--- src/rtl/vga_timing_pattern.sv ---
// Parametrised VGA raster timing with a frame-synchronous RGB565 test-pattern source.
// All outputs are registered 1 clock after the counter state; no backpressure (free-running while en=1).
module vga_timing_pattern #(
  parameter int H_ACTIVE = 800,
  parameter int H_FP     = 40,
  parameter int H_SYNC   = 128,
  parameter int H_BP     = 88,
  parameter int V_ACTIVE = 600,
  parameter int V_FP     = 1,
  parameter int V_SYNC   = 4,
  parameter int V_BP     = 23,
  parameter bit HS_POL   = 1'b1,
  parameter bit VS_POL   = 1'b1,
  parameter int X_W      = 11,
  parameter int Y_W      = 10,
  parameter int BAR_W    = 100,
  parameter int CHK_LOG2 = 5
) (
  input  logic           clk,
  input  logic           rst,
  input  logic           en,
  input  logic [1:0]     mode,
  input  logic [15:0]    solid_color,
  output logic           hsync,
  output logic           vsync,
  output logic           de,
  output logic [X_W-1:0] x,
  output logic [Y_W-1:0] y,
  output logic           frame_start,
  output logic [4:0]     red,
  output logic [5:0]     green,
  output logic [4:0]     blue
);

  localparam int H_TOTAL = H_ACTIVE + H_FP + H_SYNC + H_BP;
  localparam int V_TOTAL = V_ACTIVE + V_FP + V_SYNC + V_BP;
  localparam int BP_W    = (BAR_W > 1) ? $clog2(BAR_W) : 1;

  localparam logic [X_W-1:0] H_LAST     = X_W'(H_TOTAL - 1);
  localparam logic [X_W-1:0] H_ACT      = X_W'(H_ACTIVE);
  localparam logic [X_W-1:0] H_ACT_LAST = X_W'(H_ACTIVE - 1);
  localparam logic [X_W-1:0] HS_FIRST   = X_W'(H_ACTIVE + H_FP);
  localparam logic [X_W-1:0] HS_LAST    = X_W'(H_ACTIVE + H_FP + H_SYNC - 1);
  localparam logic [Y_W-1:0] V_LAST     = Y_W'(V_TOTAL - 1);
  localparam logic [Y_W-1:0] V_ACT      = Y_W'(V_ACTIVE);
  localparam logic [Y_W-1:0] V_ACT_LAST = Y_W'(V_ACTIVE - 1);
  localparam logic [Y_W-1:0] VS_FIRST   = Y_W'(V_ACTIVE + V_FP);
  localparam logic [Y_W-1:0] VS_LAST    = Y_W'(V_ACTIVE + V_FP + V_SYNC - 1);
  localparam logic [BP_W-1:0] BAR_LAST  = BP_W'(BAR_W - 1);

  logic [X_W-1:0]  h_cnt;
  logic [Y_W-1:0]  v_cnt;
  logic [1:0]      mode_q;
  logic [BP_W-1:0] bar_pix;
  logic [2:0]      bar_idx;

  logic        at_origin;
  logic        active;
  logic        h_wrap;
  logic [1:0]  cur_mode;
  logic [15:0] pix;

  always_comb begin
    at_origin = (h_cnt == '0) && (v_cnt == '0);
    h_wrap    = (h_cnt == H_LAST);
    active    = (h_cnt < H_ACT) && (v_cnt < V_ACT);
    // The origin pixel already belongs to the new frame, so it uses the live mode input.
    cur_mode  = at_origin ? mode : mode_q;
    pix       = '0;
    case (cur_mode)
      2'd0: pix = solid_color;
      2'd1: pix = {{5{bar_idx[2]}}, {6{bar_idx[1]}}, {5{bar_idx[0]}}};
      2'd2: pix = (h_cnt[CHK_LOG2] ^ v_cnt[CHK_LOG2]) ? 16'hFFFF : 16'h0000;
      default: pix = ((h_cnt[4:0] == 5'd0) || (v_cnt[4:0] == 5'd0) ||
                      (h_cnt == H_ACT_LAST) || (v_cnt == V_ACT_LAST)) ? 16'hFFFF : 16'h0000;
    endcase
    if (!active) pix = '0;
  end

  always_ff @(posedge clk or posedge rst) begin
    if (rst) begin
      h_cnt       <= '0;
      v_cnt       <= '0;
      mode_q      <= '0;
      bar_pix     <= '0;
      bar_idx     <= '0;
      hsync       <= ~HS_POL;
      vsync       <= ~VS_POL;
      de          <= 1'b0;
      x           <= '0;
      y           <= '0;
      frame_start <= 1'b0;
      red         <= '0;
      green       <= '0;
      blue        <= '0;
    end else if (!en) begin
      h_cnt       <= '0;
      v_cnt       <= '0;
      bar_pix     <= '0;
      bar_idx     <= '0;
      hsync       <= ~HS_POL;
      vsync       <= ~VS_POL;
      de          <= 1'b0;
      x           <= '0;
      y           <= '0;
      frame_start <= 1'b0;
      red         <= '0;
      green       <= '0;
      blue        <= '0;
    end else begin
      if (h_wrap) begin
        h_cnt   <= '0;
        bar_pix <= '0;
        bar_idx <= '0;
        v_cnt   <= (v_cnt == V_LAST) ? '0 : v_cnt + 1'b1;
      end else begin
        h_cnt <= h_cnt + 1'b1;
        // Bar index tracks h_cnt/BAR_W incrementally and sticks at the last bar.
        if (bar_pix == BAR_LAST) begin
          bar_pix <= '0;
          if (bar_idx != 3'd7) bar_idx <= bar_idx + 3'd1;
        end else begin
          bar_pix <= bar_pix + 1'b1;
        end
      end
      if (at_origin) mode_q <= mode;
      hsync       <= ((h_cnt >= HS_FIRST) && (h_cnt <= HS_LAST)) ? HS_POL : ~HS_POL;
      vsync       <= ((v_cnt >= VS_FIRST) && (v_cnt <= VS_LAST)) ? VS_POL : ~VS_POL;
      de          <= active;
      x           <= h_cnt;
      y           <= v_cnt;
      frame_start <= at_origin;
      red         <= pix[15:11];
      green       <= pix[10:5];
      blue        <= pix[4:0];
    end
  end

endmodule

--- config.mk ---
export PLATFORM = asap7
export DESIGN_NAME = vga_timing_pattern
export DESIGN_NICKNAME = d
export VERILOG_FILES = /design/src/rtl/vga_timing_pattern.sv
export SDC_FILE = /design/constraint.sdc
export NUM_CORES = 1
export LEC_CHECK = 0
export ABC_AREA = 1
export BUFFER_PORTS_ARGS = -buffer_cell BUFx4_ASAP7_75t_R
export CAP_MARGIN = 20
export CORE_UTILIZATION = 23
export CORNER = BC
export DETAILED_ROUTE_END_ITERATION = 6
export GPL_ROUTABILITY_DRIVEN = 0
export SKIP_CTS_REPAIR_TIMING = 1
export SLEW_MARGIN = 20
export SYNTH_ARGS = -nofsm -noshare
export SYNTH_HDL_FRONTEND = slang
export SYNTH_SLANG_ARGS = --single-unit
--- constraint.sdc ---
# times in ps, capacitances in fF
create_clock -name clk -period 300 [get_ports clk]
set_clock_uncertainty 15 [all_clocks]
set_input_delay 60 -clock clk [delete_from_list [all_inputs] [get_ports clk]]
set_output_delay 60 -clock clk [all_outputs]
set_load 1 [all_outputs]
-- Word-level counts from Yosys, hierarchy flattened
Index checks and enable logic that the tools add are counted.
- flip-flop bits (word level): 74
- logic and storage cells: 77
- add/sub/neg operators: 4
- $lt $le $gt $ge: 6
- eq/ne operators: 11
- multiplexer cells: 28
- bitwise gates (word level): 1
- reductions and logical operators: 13
- operator list (cell ; number):
    $mux W16 ; 3
    $pmux W16 S3 ; 1
    $mux W10 ; 4
    $mux W11 ; 3
    $mux W7 ; 3
    $eq A10 B10 Y1 const B ; 2
    $mux W3 ; 4
    $add A11 B1 Y11 const B ; 1
    $eq A11 B10 Y1 const B ; 1
    $eq A11 B11 Y1 const B ; 1
    $ge A11 B10 Y1 const B ; 1
    $le A11 B10 Y1 const B ; 1
    $logic_not A11 Y1 ; 1
    $lt A11 B10 Y1 const B ; 1
    $add A10 B1 Y10 const B ; 1
    $ge A10 B10 Y1 const B ; 1
    $le A10 B10 Y1 const B ; 1
    $logic_not A10 Y1 ; 1
    $logic_not A5 Y1 ; 2
    $lt A10 B10 Y1 const B ; 1
    $mux W5 ; 2
    $add A7 B1 Y7 const B ; 1
    $eq A7 B7 Y1 const B ; 1
    $mux W1 ; 6
    other kinds (13) ; 19

-- Logic depth before layout (Yosys ltp)
Gate-level depths: netlist of the first run.
- depth after elaboration: 8
- depth in mapped cells: 12
- mapped depth without buffers: 10

-- Worst setup path before layout of the first run
OpenSTA, ideal clock, no wires.
- path kind: reg2reg
- start: register v_cnt[0]
- end: register blue[0]
- setup time: 15.2 ps
- arrival time: 211.9 ps
- required time: 269.8 ps
- setup slack: 57.8 ps
- stages on the path, launching flop included: 11
- path buffers: 1
- clock period less this slack: 242.2 ps
- cell sequence: DFFASRHQNx1 -> NAND2x2 -> NOR2x2 -> NAND2x1 -> NOR2x1 -> NAND3x1 -> NAND2x2 -> NOR3x2 -> BUFx6f -> NOR2x1 -> AOI21x1
- word-level cells in the longest chain between the ends: 8
- elaborated cells on any way between the ends: 17
- RTL lines (item ; RTL line ; text):
    start, declared ; 52 ; logic [Y_W-1:0] v_cnt;
    start signal, assigned ; 115 ; v_cnt <= (v_cnt == V_LAST) ? '0 : v_cnt + 1'b1;
    branches (longest 6 deep; another with $pmux W16 S3) ; n/a ;
    $mux W16 * ; 77 ; if (!active) pix = '0;
    $mux W5 * ; 96 ; end else if (!en) begin
    end signal, assigned ; 135 ; blue <= pix[4:0];
    end, declared ; 32 ; output logic [4:0] blue
Every way passes the cells marked *.
A chain may end at the register's enable or synchronous reset.

-- Worst setup path in the final report of the first run
- start: register h_cnt[9]
- end: register blue[1]
- word-level cells in the longest chain between the ends: 7
- elaborated cells on any way between the ends: 15
- RTL lines (item ; RTL line ; text):
    start, declared ; 51 ; logic [X_W-1:0] h_cnt;
    start signal, assigned ; 117 ; h_cnt <= h_cnt + 1'b1;
    $logic_not A11 Y1 or $eq A11 B10 Y1 (tied branches) ; 64, 75 ;
    $logic_and A1 B1 Y1 or $logic_or A1 B1 Y1 (tied branches) ; 64, 74 ;
    $mux W2 or $logic_or A1 B1 Y1 (tied branches) ; n/a ;
    $eq A2 B2 Y1, or another cell as far along ; 70 ; case (cur_mode)
    $pmux W16 S3 ; 70 ;
    $mux W16 * ; 77 ;
    $mux W5 * ; 96 ;
Every way passes the cells marked *; elsewhere a longest branch is shown, timed or not.

==> results.sh, run 1 <==
export IMPL_status="finished, final reports clean"
export IMPL_max_cap_viol_count=0
export IMPL_endpoint_kind="flip-flop"
export IMPL_final_min_clock_period_ps=270
export IMPL_cts_clk_slew_worst_paths_ps=20
export IMPL_critical_path_top_delay_family="simple AND/OR/NAND/NOR gates"
export IMPL_path_class="flip-flop to flip-flop"
export IMPL_numCtsBuffers=9
export IMPL_final_max_slew_viol_count=0
export IMPL_grt_use_total_pct=4.11
export IMPL_die_w_um=18.5
export IMPL_crit_top_cell="NAND2x2"
export IMPL_tightest_slew_ps=97.9
export IMPL_rsz0062_at_grt="no"
export IMPL_wl_m2_um=449
export IMPL_regArea_um2=28.1
export IMPL_tns_ps=0
export IMPL_synth_cells=448
export IMPL_yosysTopAreaCell="DFFASRHQNx1"
export IMPL_hold_class="primary input to asynchronous set/reset pin"
export IMPL_dr_first_iter_drc_count=46
export IMPL_grt_overflow=0
export IMPL_grt_max_degree=35
export IMPL_ios=62
export IMPL_yosys_cell_count_top_type="INVx1"
export IMPL_crit_buf_inv=2
export IMPL_p_leak_nw=34.9
export IMPL_start_kind="flip-flop"
export IMPL_fillers=1226
export IMPL_fmax_mhz=3710
export IMPL_ant_nets=0
export IMPL_crit_path_max_fanout=17
export IMPL_antenna_cells=0
export IMPL_grt_pass1_wl_um=1830
export IMPL_clock_latency_ps=48
export IMPL_multi_input_area_um2=27.3
export IMPL_wirelength_um=1110
export IMPL_fp_row_count=60
export IMPL_num_vias=3773
export IMPL_synth_ff_type="DFFASRHQNx1"
export IMPL_numPortBuffers=61
export IMPL_setup_slack_ps=30.3
export IMPL_fp_dieH_um=18.5
export IMPL_synth_seq_area_share_pct=44.9
export IMPL_m4_length_um=65
export IMPL_wire_per_inst_um=1.58
export IMPL_finalHoldViolCount=0
export IMPL_synth_area_um2=62.5
export IMPL_cts_tree="done"
export IMPL_start_util_pct=23.5
export IMPL_min_period_over_period_pct=89.9
export IMPL_clockRootBuffer="BUFx4"
export IMPL_cts_sinks=74
export IMPL_route_m3_wl_um=551
export IMPL_synth_area_top_cells="DFFASRHQNx1, NOR2x1, INVx1, NOR3x1, NAND2x1"
export IMPL_ys_top_cells_by_count="INVx1, DFFASRHQNx1, NOR2x1, NAND2x1, NOR3x1"
export IMPL_area_growth_pct=20.7
export IMPL_drc=0
export IMPL_syn_avg_cell_area_um2=0.140
export IMPL_fin_nets=597
export IMPL_cp_data_arrival_time_ps=288
export IMPL_placed_cells=685
export IMPL_hpwlAfterDp_um=847
export IMPL_vias_per_cell=5.38
export IMPL_layout_cells_non_filler=701
export IMPL_cp_slowest_cell="DFFASRHQNx1"
export IMPL_pre_cts_ws_ps=37.3
export IMPL_synthDistinctLibCells=39
export IMPL_first_pass_iters=2
export IMPL_dieArea_um2=342
export IMPL_ir_drop_v=0.00287
export IMPL_crit_chain="NAND2x2, NOR2x2, NAND2x2, INVx2, NAND3x1, NAND2x1, BUFx6f, NOR3x1, NOR2x1, AOI21x1"
export IMPL_postLayoutCoreUtil_pct=28.4
export IMPL_slew_headroom_pct=69.4
export IMPL_final_cell_area_um2=75.5
export IMPL_drive_above_1_share_pct=24.4
export IMPL_coreArea_um2=266
export IMPL_powerDensity_mw_per_mm2=9680
export IMPL_synth_top_area_share_pct=44.9
export IMPL_placed_cell_area_um2=73.5
export IMPL_grt_pass1_vias=3727
export IMPL_async_flop_share_pct=100
export IMPL_crit_required_ps=318
export IMPL_yosys_warnings=1
export IMPL_synth_seq_cells=74
export IMPL_setup_violations=0
export IMPL_worst_path_largest_cell_delay_ps=65
export IMPL_h_tree_depth=3
export IMPL_clockBufferDepth=2
per-stage QoR:
step,power (mW),hold WS (ps)
4_1_cts,0.738,14.1
3_5_place_dp,0.457,32.6
3_3_place_gp,0.456,32.1
6_report,0.730,14.3
2_1_floorplan,0.418,29.0
5_1_grt,0.759,12.7
routing by layer:
layer | GRT usage, % | part of all wire [%]
M2 | 9.11 | 40
M3 | 8.26 | 50
M4 | 1.16 | 5.9
M5 | 1.59 | 3.9
M6 | 0 | 0
M7 | 0 | 0
power by group:
part,total [mW],internal (mW),switching (mW)
logic,0.188,0.0760,0.112
clock network,0.282,0.141,0.142
registers,0.260,0.249,0.0103
total,0.730,0.466,0.264
sequential cells by signal, summed over array words and instances, names as in the netlist:
signal and flops:
h_cnt 11, x 11, v_cnt 10, y 10
bar_pix 7, green 6, blue 5, red 5
bar_idx 3, mode_q 2, de 1, frame_start 1
hsync 1, vsync 1
cells by family after synthesis:
| logic type | after synthesis | share of synthesized area [%] |
|---|---|---|
| AOI/OAI and AO/OA | 54 | 9.30 |
| xor gates and xnor gates | 9 | 2.31 |
| buffers and inverters | 127 | 11.4 |
| DFF | 74 | 44.9 |
| other | 1 | 0.0699 |
| and+or+nand+nor | 183 | 32.0 |
worst paths after layout:
path / from / endpoint / slack (ps) / cells past startpoint
worst max-delay path: h_cnt[9] / blue[1] / 30 / 10
worst min-delay path: rst / vsync / 14 / 2
worst max register to register: h_cnt[9] / blue[1] / 30 / 10
worst min register to register: h_cnt[3] / x[3] / 31 / 1
max in group asynchronous: rst / v_cnt[1] / 193 / 3
min in group clk: en / h_cnt[7] / 26 / 2
cell usage in the layout, fill, tap and decap left out, types with 9 or more instances in the layout:
master | synthesis | layout
OA21x2 | 9 | 9
AND3x1 | 17 | 17
INVx1 | 102 | 101
NAND2x1 | 25 | 25
XOR2x2 | 9 | 9
NOR2x2 | 9 | 9
AO21x1 | 17 | 17
NOR2x1 | 67 | 67
DFFASRHQNx1 | 74 | 74
NAND2x2 | 11 | 11
AOI21x1 | 18 | 18
NOR3x1 | 21 | 21
BUFx4 | 1 | 70
TIEHIx1 | 1 | 74
area by class of cell:
| class | count | area share, % |
|---|---|---|
| Inverter | 105 | 6.16 |
| Sequential cell | 74 | 37.2 |
| Tie cell | 74 | 4.29 |
| Clock inverter | 4 | 0.502 |
| Multi-Input combinational cell | 246 | 36.2 |
| Tap cell | 120 | 4.64 |
| Clock buffer | 12 | 2.07 |
| Timing Repair Buffer | 66 | 8.99 |
No activity file was read; power rests on OpenSTA's default activity.
==> run 2, diff against run 1 <==
Settings changed: ABC_AREA 1 to unset, HOLD_SLACK_MARGIN set to 12.0.
==> results.sh, run 2 <==
export IMPL_hpwlAfterDp_um=811
export IMPL_synth_comb_area_leader="simple AND/OR/NAND/NOR gates"
export IMPL_crit_required_ps=319
export IMPL_reg_top3="h_cnt: 11 flops, x: 11 flops"
export IMPL_num_vias=3664
export IMPL_tightest_slew_ps=97.8
export IMPL_clockRootBuffer="BUFx4"
export IMPL_multi_input_area_um2=23.2
export IMPL_grt_overflow=0
export IMPL_endpoint_kind="flip-flop"
export IMPL_slew_headroom_pct=69.4
export IMPL_die_w_um=17.6
export IMPL_setup_worst_path_end="blue[4]"
export IMPL_synthSimpleGateAreaFrac_pct=23.4
export IMPL_crit_chain="OR4x1, OR5x1, OA211x2, AOI21x1, BUFx3, OA31x2"
export IMPL_cp_slowest_cell="DFFASRHQNx1"
export IMPL_critical_path_top_delay_family="simple AND/OR/NAND/NOR gates"
export IMPL_wl_m2_um=434
export IMPL_cts_clk_slew_worst_paths_ps=20
export IMPL_worstReg2RegEnd="blue[4]"
export IMPL_path_class="flip-flop to flip-flop"
export IMPL_synth_cells=377
export IMPL_path_depth=6
export IMPL_wirelength_um=1080
export IMPL_final_min_clock_period_ps=264
export IMPL_synth_seq_cells=74
export IMPL_p_leak_nw=33.2
export IMPL_setup_violations=0
export IMPL_crit_path_max_fanout=16
export IMPL_synth_seq_area_share_pct=50.1
export IMPL_rrSetupSlack_ps=36
export IMPL_yosys_warnings=1
export IMPL_synth_area_top_cells="DFFASRHQNx1, OA31x2, INVx1, AND2x2, OA21x2"
export IMPL_grt_pass1_vias=3553
export IMPL_area_growth_pct=23.6
export IMPL_wire_per_inst_um=1.72
export IMPL_final_cell_mix="DFFASRHQNx1, TIEHIx1, INVx1, BUFx4, AND2x2"
export IMPL_powerDensity_mw_per_mm2=9030
export IMPL_h_tree_depth=3
export IMPL_ant_nets=0
export IMPL_synth_compound_area_share_pct=14.9
export IMPL_ios=62
export IMPL_dieArea_um2=310
export IMPL_synth_adder_area_share_pct=0
export IMPL_numCtsBuffers=9
export IMPL_numPortBuffers=61
export IMPL_worst_path_largest_cell_delay_ps=61
export IMPL_yosysTopAreaCell="DFFASRHQNx1"
export IMPL_fin_nets=530
export IMPL_min_period_over_period_pct=87.9
export IMPL_m4_length_um=98
export IMPL_hold_class="primary input to asynchronous set/reset pin"
export IMPL_start_kind="flip-flop"
export IMPL_r2r_start="h_cnt[0]"
export IMPL_cts_tree="done"
export IMPL_async_flop_share_pct=100
export IMPL_ys_top_cells_by_count="DFFASRHQNx1, INVx1, AND2x2, AND3x1, OA21x2"
export IMPL_synthDistinctLibCells=29
export IMPL_status="finished, final reports clean"
export IMPL_holdWs_ps=18.9
export IMPL_fillers=1100
export IMPL_fp_dieH_um=17.6
export IMPL_max_cap_viol_count=0
export IMPL_coreArea_um2=239
export IMPL_grt_max_degree=47
export IMPL_crit_buf_inv=1
export IMPL_rsz0062_at_grt="no"
export IMPL_drc=0
export IMPL_start_util_pct=23.4
export IMPL_synth_ff_type="DFFASRHQNx1"
export IMPL_clockBufferDepth=2
export IMPL_yosys_cell_count_top_type="DFFASRHQNx1"
export IMPL_drive_above_1_share_pct=34.9
export IMPL_final_max_slew_viol_count=0
export IMPL_dr_first_iter_drc_count=76
export IMPL_startpoint="h_cnt[0]"
export IMPL_synth_area_um2=56.0
export IMPL_regArea_um2=28.1
export IMPL_finalHoldViolCount=0
export IMPL_fp_row_count=57
export IMPL_synth_top_area_share_pct=50.1
export IMPL_grt_pass1_wl_um=1760
export IMPL_vias_per_cell=5.84
export IMPL_first_pass_iters=4
export IMPL_route_m3_wl_um=512
export IMPL_cts_sinks=74
export IMPL_cp_data_arrival_time_ps=283
export IMPL_synth_xor_area_share_pct=3.15
export IMPL_clock_latency_ps=48
export IMPL_r2r_cells=6
export IMPL_ir_drop_v=0.00274
export IMPL_syn_avg_cell_area_um2=0.149
export IMPL_antenna_cells=0
export IMPL_tns_ps=0
export IMPL_fmax_mhz=3790
export IMPL_grt_use_total_pct=4.46
## run 2: cell types whose count changed after synthesis, sizes merged, moves of 12 or more
cell,change
NOR2,-72
INV,-32
AND2,+22
NOR3,-22
NAND2,-19
OR3,+17
OA31,+16
AOI21,-13
OA21,+12
## run 2: worst min path at each step
stage	from	endpoint	slack, ps	depth (start not counted)
CTS	mode[1]	mode_q[1]	17	2
global route	mode[1]	mode_q[1]	16	2
global placement	bar_idx[2]	bar_idx[2]	28	1
detailed placement	bar_idx[2]	bar_idx[2]	29	1
finish	rst	x[2]	19	2
floorplan	bar_idx[2]	bar_idx[2]	26	1
## run 2: area by class of cell
cell class,count,area share [%]
timing repair buffer,67,9.83
tie,74,4.67
inverter,73,4.63
sequential,74,40.5
multi-input combinational,210,33.5
clock inverter,6,0.758
clock buffer,9,1.33
tap,114,4.80
## run 2: per-layer routing
layer	global-route usage, %	share of wire [%]	vias up
M4	2.19	9.1	44
M1	-	-	1438
M2	9.99	40	2011
M5	1.39	3.2	2
M6	0	0	0
M3	8.41	47	169
M7	0	0	-
## run 2: stage by stage
| step | cells | utilization [%] | instance area [µm²] | power, mW | setup WS (ps) |
|---|---|---|---|---|---|
| 3_5_place_dp | 612 | 28.3 | 67.8 | 0.409 | 45.3 |
| 5_1_grt | 627 | 28.9 | 69.3 | 0.652 | 32.2 |
| 4_1_cts | 627 | 28.9 | 69.3 | 0.633 | 41.7 |
| 3_3_place_gp | 612 | 28.3 | 67.8 | 0.408 | 48.6 |
| 2_1_floorplan | 450 | - | 59.2 | 0.369 | 53.4 |
| 6_report | 627 | 28.9 | 69.3 | 0.626 | 36.4 |
## run 2: logic make-up (layout without fill, tap and decap cells)
logic type,count (synthesis),in the layout
and+or+nand+nor,136,136
buffers and inverters,92,155
DFF,74,74
AOI/OAI and AO/OA,63,63
xor gates and xnor gates,11,11
other,1,74
## run 2: where the power goes
group,switching [mW],leakage (nW),internal [mW]
clock,0.140,1.08,0.0846
sequential,0.0119,7.62,0.249
combinational,0.0668,24.5,0.0727
total,0.219,33.2,0.407
==> run 3, diff against run 2 <==
Settings changed: RECOVER_POWER set to 50.
==> results.sh, run 3 (synthesized netlist as in run 2, its figures left out) <==
export IMPL_status="finished, final reports clean"
export IMPL_setup_slack_ps=35.8
export IMPL_antenna_cells=0
export IMPL_p_sw_share_pct=35.0
export IMPL_regArea_um2=28.1
export IMPL_slew_headroom_pct=43.8
export IMPL_max_cap_viol_count=0
export IMPL_start_kind="flip-flop"
export IMPL_holdWs_ps=19.3
export IMPL_ios=62
export IMPL_path_class="flip-flop to flip-flop"
export IMPL_wl_m2_um=439
export IMPL_dieArea_um2=310
export IMPL_tightest_slew_ps=180
export IMPL_final_cell_area_um2=69.1
export IMPL_cp_slowest_cell="DFFASRHQNx1"
export IMPL_fp_row_count=57
export IMPL_drive_above_1_share_pct=34.7
export IMPL_clock_latency_ps=48
export IMPL_clockRootBuffer="BUFx4"
export IMPL_clockBufferDepth=2
export IMPL_wire_per_inst_um=1.73
export IMPL_tns_ps=0
export IMPL_hpwlAfterDp_um=811
export IMPL_cp_data_arrival_time_ps=283
export IMPL_hold_class="primary input to flip-flop"
export IMPL_fin_nets=530
export IMPL_worst_path_largest_cell_delay_ps=61
export IMPL_fmax_mhz=3790
export IMPL_rsz0062_at_grt="no"
export IMPL_drc=0
export IMPL_ant_nets=0
export IMPL_grt_pass1_wl_um=1760
export IMPL_fillers=1099
export IMPL_power_uw=625
export IMPL_crit_buf_inv=1
export IMPL_switchingPower_uw=219
export IMPL_reg_top3="h_cnt: 11 flops, x: 11 flops"
export IMPL_vias_per_cell=5.88
export IMPL_h_tree_depth=3
export IMPL_start_util_pct=23.4
export IMPL_route_m3_wl_um=514
export IMPL_num_vias=3686
export IMPL_cts_clk_slew_worst_paths_ps=20
export IMPL_crit_chain="OR4x1, OR5x1, OA211x2, AOI21x1, BUFx3, OA31x2"
export IMPL_grt_pass1_vias=3553
export IMPL_grt_use_total_pct=4.46
export IMPL_cts_sinks=74
export IMPL_coreArea_um2=239
export IMPL_pre_cts_ws_ps=45.3
export IMPL_grt_overflow=0
export IMPL_layout_cells_non_filler=627
export IMPL_first_pass_iters=2
export IMPL_crit_required_ps=319
export IMPL_final_max_slew_viol_count=0
export IMPL_numPortBuffers=61
export IMPL_power_frac_comb_pct=22.2
export IMPL_final_cell_mix="DFFASRHQNx1, TIEHIx1, INVx1, BUFx4, AND2x2"
export IMPL_finalHoldViolCount=0
export IMPL_multi_input_area_um2=23.2
export IMPL_numCtsBuffers=9
export IMPL_postLayoutCoreUtil_pct=28.9
export IMPL_m4_length_um=96
export IMPL_wirelength_um=1090
export IMPL_seqPwrFrac_pct=41.8
export IMPL_p_leak_nw=33.0
export IMPL_area_growth_pct=23.4
export IMPL_ir_drop_v=0.00273
export IMPL_cts_tree="done"
export IMPL_min_period_over_period_pct=88.1
export IMPL_p_int_uw=406
export IMPL_final_min_clock_period_ps=264
export IMPL_dr_first_iter_drc_count=67
export IMPL_setup_violations=0
export IMPL_endpoint_kind="flip-flop"
export IMPL_grt_max_degree=47
export IMPL_powerDensity_mw_per_mm2=9050
export IMPL_fp_dieH_um=17.6
export IMPL_placed_cells=612
export IMPL_clockPowerShare_pct=36.0
export IMPL_placed_cell_area_um2=67.8
export IMPL_die_w_um=17.6
export IMPL_crit_path_max_fanout=16
export IMPL_critical_path_top_delay_family="simple AND/OR/NAND/NOR gates"
-- run 3: changes by cell type in the layout (fill, tap and decap cells not counted) --
cell    delta
BUFx2      +3
BUFx3      -1
BUFx4      -1
BUFx6f     -1
INVx1      +1
INVx2      -1
-- run 3: layout make-up --
cell class                 count  area share [%]
sequential                    74            40.6
clock buffer                   9            1.33
tie                           74            4.68
clock inverter                 6           0.759
multi-input combinational    210            33.5
timing repair buffer          67            9.68
inverter                      73            4.62
tap                          114            4.81
-- run 3: layer usage --
layer | GRT usage [%] | vias up | share of wire, %
M1 | - | 1438 | -
M2 | 9.99 | 2047 | 40
M3 | 8.41 | 157 | 47
M4 | 2.19 | 42 | 8.8
M5 | 1.39 | 2 | 3.2
M6 | 0 | 0 | 0
M7 | 0 | - | 0
-- run 3: worst paths after layout --
check | start | slack (ps) | depth (start not counted) | endpoint
max | h_cnt[0] | 36 | 6 | blue[4]
min | mode[1] | 19 | 2 | mode_q[1]
max reg2reg | h_cnt[0] | 36 | 6 | blue[4]
min reg2reg | bar_idx[2] | 28 | 1 | bar_idx[2]
max in group asynchronous | rst | 125 | 3 | y[6]
min in group asynchronous | rst | 45 | 2 | x[2]
-- run 3: power by group through the flow --
stage                     Clock, mW  Sequential (mW)  Combinational, mW
after floorplan                   0            0.264              0.104
after global placement            0            0.268              0.140
final                         0.225            0.261              0.139
after global routing          0.243            0.262              0.147
after detailed placement          0            0.269              0.141
after CTS                     0.231            0.262              0.141
